--- config.mk ---
export PLATFORM = ihp-sg13g2
export DESIGN_NAME = rc5_decrypt_core
export DESIGN_NICKNAME = d
export VERILOG_FILES = /design/src/rtl/rc5_decrypt_core.sv
export SDC_FILE = /design/constraint.sdc
export NUM_CORES = 1
export LEC_CHECK = 0
export BUFFER_PORTS_ARGS = -buffer_cell sg13g2_buf_2
export CAP_MARGIN = 20
export CORE_UTILIZATION = 65
export CTS_BUF_LIST = sg13g2_buf_16
export DETAILED_ROUTE_END_ITERATION = 16
export PLACE_DENSITY = 0.86
export SLEW_MARGIN = 20
export SYNTH_ARGS = -nofsm -noshare
export SYNTH_HDL_FRONTEND = slang
export SYNTH_SLANG_ARGS = --single-unit
--- constraint.sdc ---
create_clock -name clk_i -period 7.7 [get_ports clk_i]
set_clock_uncertainty 0.15 [all_clocks]
set_input_delay 1.54 -clock clk_i [delete_from_list [all_inputs] [get_ports clk_i]]
set_output_delay 1.54 -clock clk_i [all_outputs]
set_load 0.05 [all_outputs]
--- src/rtl/rc5_decrypt_core.sv ---
// Iterative RC5-16 decryption core: one full round per clock, software-loaded key table.
// Optional macro RC5_DEC_KEY_LOCK_EN: when defined, key writes are dropped outside IDLE.
//   state | meaning
//   IDLE  | waiting for ciphertext, ct_ready_o high
//   ROUND | one inverse round per cycle, counter runs ROUNDS..1
//   FINAL | remove the S[0]/S[1] whitening
//   DONE  | plaintext held until pt_ready_i
module rc5_decrypt_core #(
    parameter int ROUNDS = 12,
    parameter int KA_W   = $clog2(2*ROUNDS+2)
) (
    input  logic            clk_i,
    input  logic            rst_n_i,
    input  logic            key_we_i,
    input  logic [KA_W-1:0] key_addr_i,
    input  logic [15:0]     key_data_i,
    input  logic            ct_valid_i,
    output logic            ct_ready_o,
    input  logic [31:0]     ct_i,
    output logic            pt_valid_o,
    input  logic            pt_ready_i,
    output logic [31:0]     pt_o,
    output logic            busy_o
);

    localparam int NWORDS = 2*ROUNDS+2;
    localparam logic [KA_W:0] NWORDS_C = (KA_W+1)'(NWORDS);

    typedef enum logic [1:0] {IDLE, ROUND, FINAL, DONE} state_t;

    state_t          state;
    logic [15:0]     a, b;
    logic [7:0]      rnd;
    logic [15:0]     s_tab [NWORDS];
    logic [KA_W-1:0] idx_a, idx_b;
    logic [15:0]     a_n, b_n;
    logic            key_wr_ok;

    // Rotating the doubled word keeps amount 0 an identity without a 16-bit shift.
    function automatic logic [15:0] rotr16(input logic [15:0] x, input logic [3:0] n);
        return 16'({x, x} >> n);
    endfunction

    always_comb begin
        idx_a = KA_W'({rnd, 1'b0});
        idx_b = KA_W'({rnd, 1'b1});
        b_n   = rotr16(b - s_tab[idx_b], a[3:0]) ^ a;
        a_n   = rotr16(a - s_tab[idx_a], b_n[3:0]) ^ b_n;
    end

`ifdef RC5_DEC_KEY_LOCK_EN
    assign key_wr_ok = key_we_i && ({1'b0, key_addr_i} < NWORDS_C) && (state == IDLE);
`else
    assign key_wr_ok = key_we_i && ({1'b0, key_addr_i} < NWORDS_C);
`endif

    always_ff @(posedge clk_i or negedge rst_n_i) begin
        if (!rst_n_i) begin
            for (int n = 0; n < NWORDS; n++) s_tab[n] <= '0;
        end else if (key_wr_ok) begin
            s_tab[key_addr_i] <= key_data_i;
        end
    end

    always_ff @(posedge clk_i or negedge rst_n_i) begin
        if (!rst_n_i) begin
            state      <= IDLE;
            a          <= '0;
            b          <= '0;
            rnd        <= '0;
            ct_ready_o <= 1'b1;
            pt_valid_o <= 1'b0;
            busy_o     <= 1'b0;
            pt_o       <= '0;
        end else begin
            case (state)
                IDLE: begin
                    if (ct_valid_i && ct_ready_o) begin
                        a          <= ct_i[15:0];
                        b          <= ct_i[31:16];
                        rnd        <= 8'(ROUNDS);
                        ct_ready_o <= 1'b0;
                        busy_o     <= 1'b1;
                        state      <= ROUND;
                    end
                end
                ROUND: begin
                    a <= a_n;
                    b <= b_n;
                    if (rnd == 8'd1) state <= FINAL;
                    else             rnd   <= rnd - 8'd1;
                end
                FINAL: begin
                    b          <= b - s_tab[1];
                    a          <= a - s_tab[0];
                    pt_o       <= {b - s_tab[1], a - s_tab[0]};
                    pt_valid_o <= 1'b1;
                    busy_o     <= 1'b0;
                    state      <= DONE;
                end
                DONE: begin
                    // Ready returns together with IDLE, so it is seen the cycle after the handshake.
                    if (pt_ready_i) begin
                        pt_valid_o <= 1'b0;
                        ct_ready_o <= 1'b1;
                        state      <= IDLE;
                    end
                end
                default: state <= IDLE;
            endcase
        end
    end

endmodule

After elaboration in Yosys (flattened, before gate mapping)
Index checks and enable logic that the tools add are counted.
{"block": "totals", "inputBits": 58, "output_inout_bits": 35, "ff_bits": 493}
{"block": "classes", "eq_ne": 8, "mux": 27, "n_reduce_logical": 15, "shift": 2, "n_bitwise": 5, "order_cmp": 5, "addsub": 5}
{"cell": "416-bit bitwise mux", "count": 1}
{"cell": "16-bit binary-select mux with 5-bit select", "count": 2}
{"cell": "16-bit 2-to-1 mux", "count": 7}
{"cell": "16-bit one-hot mux with 3 select lines", "count": 2}
{"cell": "16-bit demux with 5-bit select", "count": 1}
{"cell": "32-bit by 4-bit >> shifter with 16-bit output", "count": 2}
{"cell": "16-bit subtractor", "count": 4}
{"cell": "16-bit XOR", "count": 2}
{"cell": "6-bit >= comparator (second input constant)", "count": 3}
{"cell": "5-bit NOT with 6-bit output", "count": 3}
{"cell": "8-bit 2-to-1 mux", "count": 2}
{"cell": "8-bit one-hot mux with 2 select lines", "count": 1}
{"cell": "3-bit AND reduction", "count": 3}
{"cell": "8-bit by 1-bit == test with 1-bit output (second input constant)", "count": 1}
{"cell": "2-bit inequality test (second input constant)", "count": 4}
{"cell": "2-bit one-hot mux with 4 select lines", "count": 1}
{"cell": "2-bit nonzero test", "count": 4}
{"cell": "8-bit by 1-bit subtractor with 8-bit output (second input constant)", "count": 1}
{"cell": "6-bit by 1-bit < comparator with 1-bit output (second input constant)", "count": 1}
{"cell": "2-bit 2-to-1 mux", "count": 3}
{"cell": "1-bit one-hot mux with 2 select lines", "count": 3}
{"cell": "2-bit AND reduction", "count": 3}
{"cell": "5-bit < comparator (second input constant)", "count": 1}
{"cell": "2-bit == test (second input constant)", "count": 2}
{"cell": "other kinds (5)", "count": 10}

Depth between registers and ports, before layout
Gate-level depths: netlist (run 1).
{"block": "logic_depth", "ltp_word": 10, "depth_mapped": 28, "mapped_depth_nobuf": 17}

Worst setup path before layout (run 1)
Ideal clock, no wire load.
{"block": "synth_timing", "kind": "flip-flop to flip-flop", "startpoint": "register rnd[3]", "endpoint": "register a[10]", "path_buffers": 7, "setup_ps": 134, "arrival_ps": 3190, "required_ps": 7416, "path_stages_with_launch": 25, "synth_period_minus_slack_ps": 3475, "setup_slack_ps": 4225, "path_cell_list": "dfrbpq_1 buf_16 and2_2 buf_8 and2_2 buf_8 a221oi_1 a221oi_1 or4_1 buf_8 nand3_1 buf_8 and4_1 buf_8 nor3_2 xnor2_1 mux4_1 mux2_1 nor4_2 buf_8 mux4_1 mux2_2 and2_1 nor4_2 nand4_1"}
{"block": "synth_via", "elab_chain_len": 10}
{"item": "start, declared", "line": "33", "text": "logic [7:0] rnd;"}
{"item": "start signal, assigned", "line": "81", "text": "rnd <= 8'(ROUNDS);"}
{"item": "start signal, assigned", "line": "91", "text": "else rnd <= rnd - 8'd1;"}
{"item": "5-bit NOT with 6-bit output (not written as such)", "line": "47", "text": "b_n = rotr16(b - s_tab[idx_b], a[3:0]) ^ a;"}
{"item": "16-bit binary-select mux with 5-bit select", "line": "47"}
{"item": "16-bit 2-to-1 mux (not written as such) (2 in series)", "line": "47"}
{"item": "16-bit subtractor", "line": "47"}
{"item": "32-bit by 4-bit >> shifter with 16-bit output", "line": "41", "text": "return 16'({x, x} >> n);"}
{"item": "16-bit XOR", "line": "47"}
{"item": "32-bit by 4-bit >> shifter with 16-bit output", "line": "41"}
{"item": "16-bit XOR (*)", "line": "48", "text": "a_n = rotr16(a - s_tab[idx_a], b_n[3:0]) ^ b_n;"}
{"item": "16-bit one-hot mux with 3 select lines (*)", "line": "76", "text": "case (state)"}
{"item": "end signal, assigned", "line": "79", "text": "a <= ct_i[15:0];"}
{"item": "end signal, assigned", "line": "88", "text": "a <= a_n;"}
{"item": "end signal, assigned", "line": "95", "text": "a <= a - s_tab[0];"}
{"item": "end, declared", "line": "32", "text": "logic [15:0] a, b;"}
Mark *: on every way between the ends. The rest lies on a longest branch, timed or not. The select of a mux whose other input is x is not followed.
A chain may end at the register's enable or synchronous reset.

Final worst setup path (run 1)
{"block": "layout_timing", "startpoint": "register rnd[0]", "endpoint": "register a[1]"}
Same word-level chain as after synthesis.

==> results.yml, run 1 <==
setup_path:
  arrival_ns: 5.32
  worstSetupPathType: "flop to flop"
  crit_fanout: 8
  worstSetupEndpointType: "flop"
  r2r_cells: 23
  cp.required_ns: 7.74
  cp-start-kind: "flop"
finish:
  final_common_cell: "mux2_1"
  nFillCells: 3306
  nets: 3147
  antenna_cells: 0
  syn2layout_area_growth_pct: 6.37
  most-common-layout-cells: "mux2_1 (550), dfrbpq_1 (493), buf_1 (356), nand2_1 (205), o21ai_1 (153)"
  finalNonFillerCells: 3090
  drive_gt1_share_pct: 6.89
cts:
  htreeDepth: 4
  cts.clk_slew.worst_paths_ns: 0.03
  cts_buffers: 79
  cts_hold_buf: 0
  clk_path_buf_depth: 3
  cts_setup_buffers: 0
  cts_tree: "done"
  cts_root_buffer: "buf_16"
  cts_resized: 0
  clock-sinks: 493
  clkLatencyLatePin_ns: 0.32
placed_design:
  dp_worst_setup_slack_ns: 2.73
  portBuffers: 92
  place_inst: 3008
  hpwlAfterDp_um: 97900
  place.gp.congestion: 0.577
synth:
  synth_flop_cell: "dfrbpq_1"
  ys_seq_area_share_pct: 43.6
  syn_inst: 2924
  synth_area_sq_um: 55400
  synth_cell_type_count: 42
  ys_seq_elements: 493
  ys_warn_count: 1
  synth_area_per_cell_sq_um: 18.9
  synthesis.nets: 2982
routing:
  drt_iter0_drc: 2721
  post_drt_wl_per_cell_um: 43.3
  firstDrtPassIters: 5
  vias: 25500
  postRouteAntennaNets: 0
  drcViolationCount: 0
  finalWirelength_um: 134000
  vias_per_cell: 8.27
die:
  dieArea_sq_um: 107000
  die-width_um: 327
  ioPinCount: 93
  core_sq_um: 83700
  tapCellCount: 0
  start_util_pct: 66.2
  die_h_um: 327
  rows: 76
timing:
  drv_slew: 0
  finalCritPeriodShare_pct: 68.6
  setup_viol: 0
  worstMarginPinSlew_ns: 0.878
  fin_ws_ns: 2.42
  final_hold_viol_count: 0
  relSlewSlack_pct: 65.0
  min_period_ns: 5.28
  fmax_ghz: 0.189
  tns_ns: 0
  fanout_violations: 1
  rsz0062_at_grt: "false"
run:
  drv_cap: 0
min_path:
  hold_depth: 2
  hp-class: "flop to flop"
status:
  violations: "max-fanout violations"
  outcome: "complete, but fails checks"
global_routing:
  grt_usage_pct: 16.0
  grt_pass1_wl_um: 197000
  antenna_found_initial: 0
  grt_max_degree: 17
  overflow: 0
  grt_pass1_vias: 24600
## logic make-up (layout without fill, tap and decap cells)
kind of cell,count (synthesis),in the layout,share of synthesized area [%]
compound gates,410,410,7.68
xor+xnor,128,128,3.36
buf+inv,440,606,7.22
flops,493,493,43.6
mux,653,653,25.0
simple gates,800,800,13.1
## layout make-up
type	count	area (sq um)	area share [%]
Inverter	76	423	0.718
Multi-Input combinational cell	1991	27200	46.2
Sequential cell	493	24200	41.0
Timing Repair Buffer	448	3420	5.80
Clock inverter	1	10.9	0.0185
Clock buffer	81	3670	6.24
## stage by stage
stage | utilization (%) | hold slack (ns) | cell area (sq um)
finish | 70.4 | 0.131 | 58900
global route | 70.4 | 0.143 | 58900
CTS | 70.4 | 0.133 | 58900
detailed placement | 66.0 | 0.126 | 55200
global placement | 66.0 | 0.122 | 55200
floorplan | - | 0.129 | 55400
## worst max-delay path, cell delays in order, from the launching register on
cell and delay, ns:
dfrbpq_1 0.30, buf_1 0.32, buf_1 0.26, buf_1 0.26
buf_1 0.30, mux4_1 0.26, nand2_1 0.08, nand3_1 0.20
xnor2_1 0.22, nand4_1 0.30, or2_1 0.18, a21oi_1 0.11
nor3_1 0.09, a221oi_1 0.20, o21ai_1 0.08, a221oi_1 0.25
mux2_1 0.21, buf_1 0.17, buf_1 0.23, buf_1 0.23
mux4_1 0.22, a22oi_1 0.21, mux2_1 0.21, nor3_1 0.09
## metal layers
layer	up-vias	GRT usage, %	routed length, um
Metal1	11200	-	-
Metal2	12400	39.1	62000
Metal3	1863	23.7	56100
Metal4	75	2.69	15200
Metal5	-	0.0641	690
## worst paths after layout
kind                          from          to  slack (ns)
setup / recovery            rnd[0]        a[1]        2.42
min in group asynchronous  rst_n_i  s_tab[184]        1.34
setup reg to reg            rnd[0]        a[1]        2.42
max in group asynchronous  rst_n_i   s_tab[38]        4.28
hold reg to reg            pt_o[7]     pt_o[7]        0.13
hold / removal             pt_o[7]     pt_o[7]        0.13
## cell usage after synthesis, types with 3 or more instances
library cell | instances | area share [%]
mux2_1 | 550 | 18
dfrbpq_1 | 493 | 44
buf_1 | 255 | 3.3
nand2_1 | 205 | 2.7
o21ai_1 | 153 | 2.5
nor2_1 | 135 | 1.8
a21oi_1 | 116 | 1.9
mux4_1 | 100 | 6.9
xnor2_1 | 99 | 2.6
nand3_1 | 80 | 1.3
inv_1 | 73 | 0.72
nand2b_1 | 61 | 1.0
a221oi_1 | 57 | 1.5
and2_1 | 55 | 0.90
a22oi_1 | 50 | 0.98
buf_2 | 46 | 0.75
nor3_1 | 42 | 0.69
nor2b_1 | 39 | 0.64
nand4_1 | 34 | 0.67
buf_8 | 30 | 1.3
buf_4 | 29 | 0.76
xor2_1 | 29 | 0.76
a21o_1 | 27 | 0.62
or2_1 | 23 | 0.38
nor4_1 | 21 | 0.41
and4_1 | 20 | 0.52
or3_1 | 16 | 0.37
or4_1 | 15 | 0.39
and3_1 | 14 | 0.32
nand3b_1 | 14 | 0.32
nor3_2 | 9 | 0.27
a21oi_2 | 7 | 0.18
nor4_2 | 6 | 0.24
buf_16 | 4 | 0.33
nor2_2 | 4 | 0.079
mux2_2 | 3 | 0.11
## registers in the layout (all words and copies together) (netlist names)
| name | cells |
|---|---|
| busy_o | 1 |
| s_tab | 416 |
| b | 16 |
| pt_o | 32 |
| rnd | 8 |
| ct_ready_o | 1 |
| a | 16 |
| state | 2 |
| pt_valid_o | 1 |
Power of run 1 is not shown: default switching activity piles up to over one toggle a cycle in this logic, so the estimate is an artifact.
==> run 2: changes to the inputs <==
Settings changed: CORE_UTILIZATION 65 to 57, PLACE_DENSITY 0.86 to 0.8.
Clock period 7.7 ns to 4.3 ns, I/O delays scaled along.
==> results.yml, run 2 (synthesis results as in run 1) <==
global_routing:
  grt_max_degree: 17
  grt_pass1_wl_um: 190000
  grt_usage_pct: 13.5
  grt_pass1_vias: 24100
  antenna_found_initial: 0
  overflow: 0
finish:
  antenna_cells: 0
  most-common-layout-cells: "mux2_1 (548), dfrbpq_1 (491), buf_1 (393), nand2_1 (205), o21ai_1 (153)"
  nets: 3225
  largest_reg_flops: 416
  syn2layout_area_growth_pct: 7.79
  reg.largest.list: "s_tab x416, pt_o x32"
  drive_gt1_share_pct: 8.43
  largest_register: "s_tab"
  final_common_cell: "mux2_1"
  final_area_sq_um: 59700
cts:
  clock-sinks: 493
  clk_path_buf_depth: 3
  cts.clk_slew.worst_paths_ns: 0.02
  cts_buffers: 79
  cts_root_buffer: "buf_16"
  clkLatencyLatePin_ns: 0.35
  htreeDepth: 4
  cts_tree: "done"
  cts_hold_buf: 0
routing:
  postRouteAntennaNets: 0
  post_drt_wl_per_cell_um: 40.5
  firstDrtPassIters: 5
  vias: 24700
  finalWirelength_um: 128000
  vias_per_cell: 7.80
  drcViolationCount: 0
  drt_iter0_drc: 2332
placed_design:
  hpwlAfterDp_um: 98900
  place.gp.congestion: 0.588
  placed_area_sq_um: 55600
  portBuffers: 92
timing:
  finalCritPeriodShare_pct: 96.0
  fanout_violations: 1
  relSlewSlack_pct: 66.7
  fmax_ghz: 0.242
  min_period_ns: 4.13
  final_hold_viol_count: 0
  setup_viol: 0
  drv_slew: 0
  rsz0062_at_grt: "true"
  worstMarginPinSlew_ns: 0.836
die:
  dieArea_sq_um: 120000
  tapCellCount: 0
  die_h_um: 347
  core_sq_um: 96400
  start_util_pct: 57.4
  rows: 82
  die-width_um: 347
  ioPinCount: 93
setup_path:
  cp-start-kind: "flop"
  worstSetupPathType: "flop to flop"
  crit_fanout: 8
  r2r_cells: 24
  arrival_ns: 4.17
  worstSetupEndpointType: "flop"
  cp.required_ns: 4.34
run:
  drv_cap: 0
min_path:
  hp-class: "flop to flop"
  hold_depth: 2
status:
  outcome: "complete, but fails checks"
  violations: "max-fanout violations"
## run 2: changes by cell type in the layout (fill, tap and decap cells not counted), sizes merged
| cell | before | now |
|---|---|---|
| buf | 529 | 607 |
## run 2: per-layer routing
| layer | global-route usage, % | up-vias | share of wire [%] | wire (um) |
|---|---|---|---|---|
| Metal5 | 0.0367 | - | 0.33 | 418 |
| Metal4 | 1.52 | 46 | 8.6 | 11100 |
| Metal3 | 20.9 | 1415 | 44 | 56100 |
| Metal2 | 32.7 | 11900 | 47 | 60800 |
| Metal1 | - | 11300 | - | - |
## run 2: timing repair
action,CTS,global route
resized for setup,3,24
pin swaps,3,20
setup endpoints to repair,8,16
setup buffers,4,37
## run 2: final timing paths
| check | slack (ns) | endpoint | startpoint |
|---|---|---|---|
| min in group asynchronous | 0.80 | s_tab[206] | rst_n_i |
| max reg2reg | 0.17 | a[10] | rnd[0] |
| max in group asynchronous | 2.08 | s_tab[257] | rst_n_i |
| min | 0.13 | pt_o[19] | pt_o[19] |
| min reg2reg | 0.13 | pt_o[19] | pt_o[19] |
| max | 0.17 | a[10] | rnd[0] |
## run 2: stage by stage
step	hold slack [ns]	utilization, %	worst slack (ns)	TNS [ns]	cells
final	0.133	61.9	0.171	0	3168
after global routing	0.151	61.9	-0.0616	-0.301	3168
after CTS	0.134	61.5	-0.00448	-0.00448	3131
after detailed placement	0.127	57.6	0.0256	0	3045
after global placement	0.121	57.6	0.121	0	3045
after floorplan	0.129	-	0.825	0	2924
## run 2: cell type report
cell class | count | area (sq um)
Inverter | 76 | 425
Clock inverter | 1 | 10.9
Sequential cell | 493 | 24200
Timing Repair Buffer | 526 | 4160
Fill cell | 4388 | 36700
Clock buffer | 81 | 3670
Multi-Input combinational cell | 1991 | 27300
## run 2: critical path: stages (launching register included)
cell,delay [ns]
dfrbpq_2,0.24
buf_4,0.16
buf_2,0.16
mux2_1,0.19
a221oi_1,0.21
buf_1,0.14
a21oi_2,0.10
nor4_2,0.23
a221oi_1,0.16
buf_2,0.13
buf_4,0.08
o21ai_1,0.13
mux2_1,0.23
nor3_1,0.16
o21ai_1,0.10
buf_2,0.11
and4_2,0.11
nor4_2,0.20
buf_8,0.14
buf_1,0.12
mux4_1,0.20
mux2_2,0.19
and2_1,0.10
nor4_2,0.14
nand4_1,0.09
Power of run 2 is left out for the same reason.
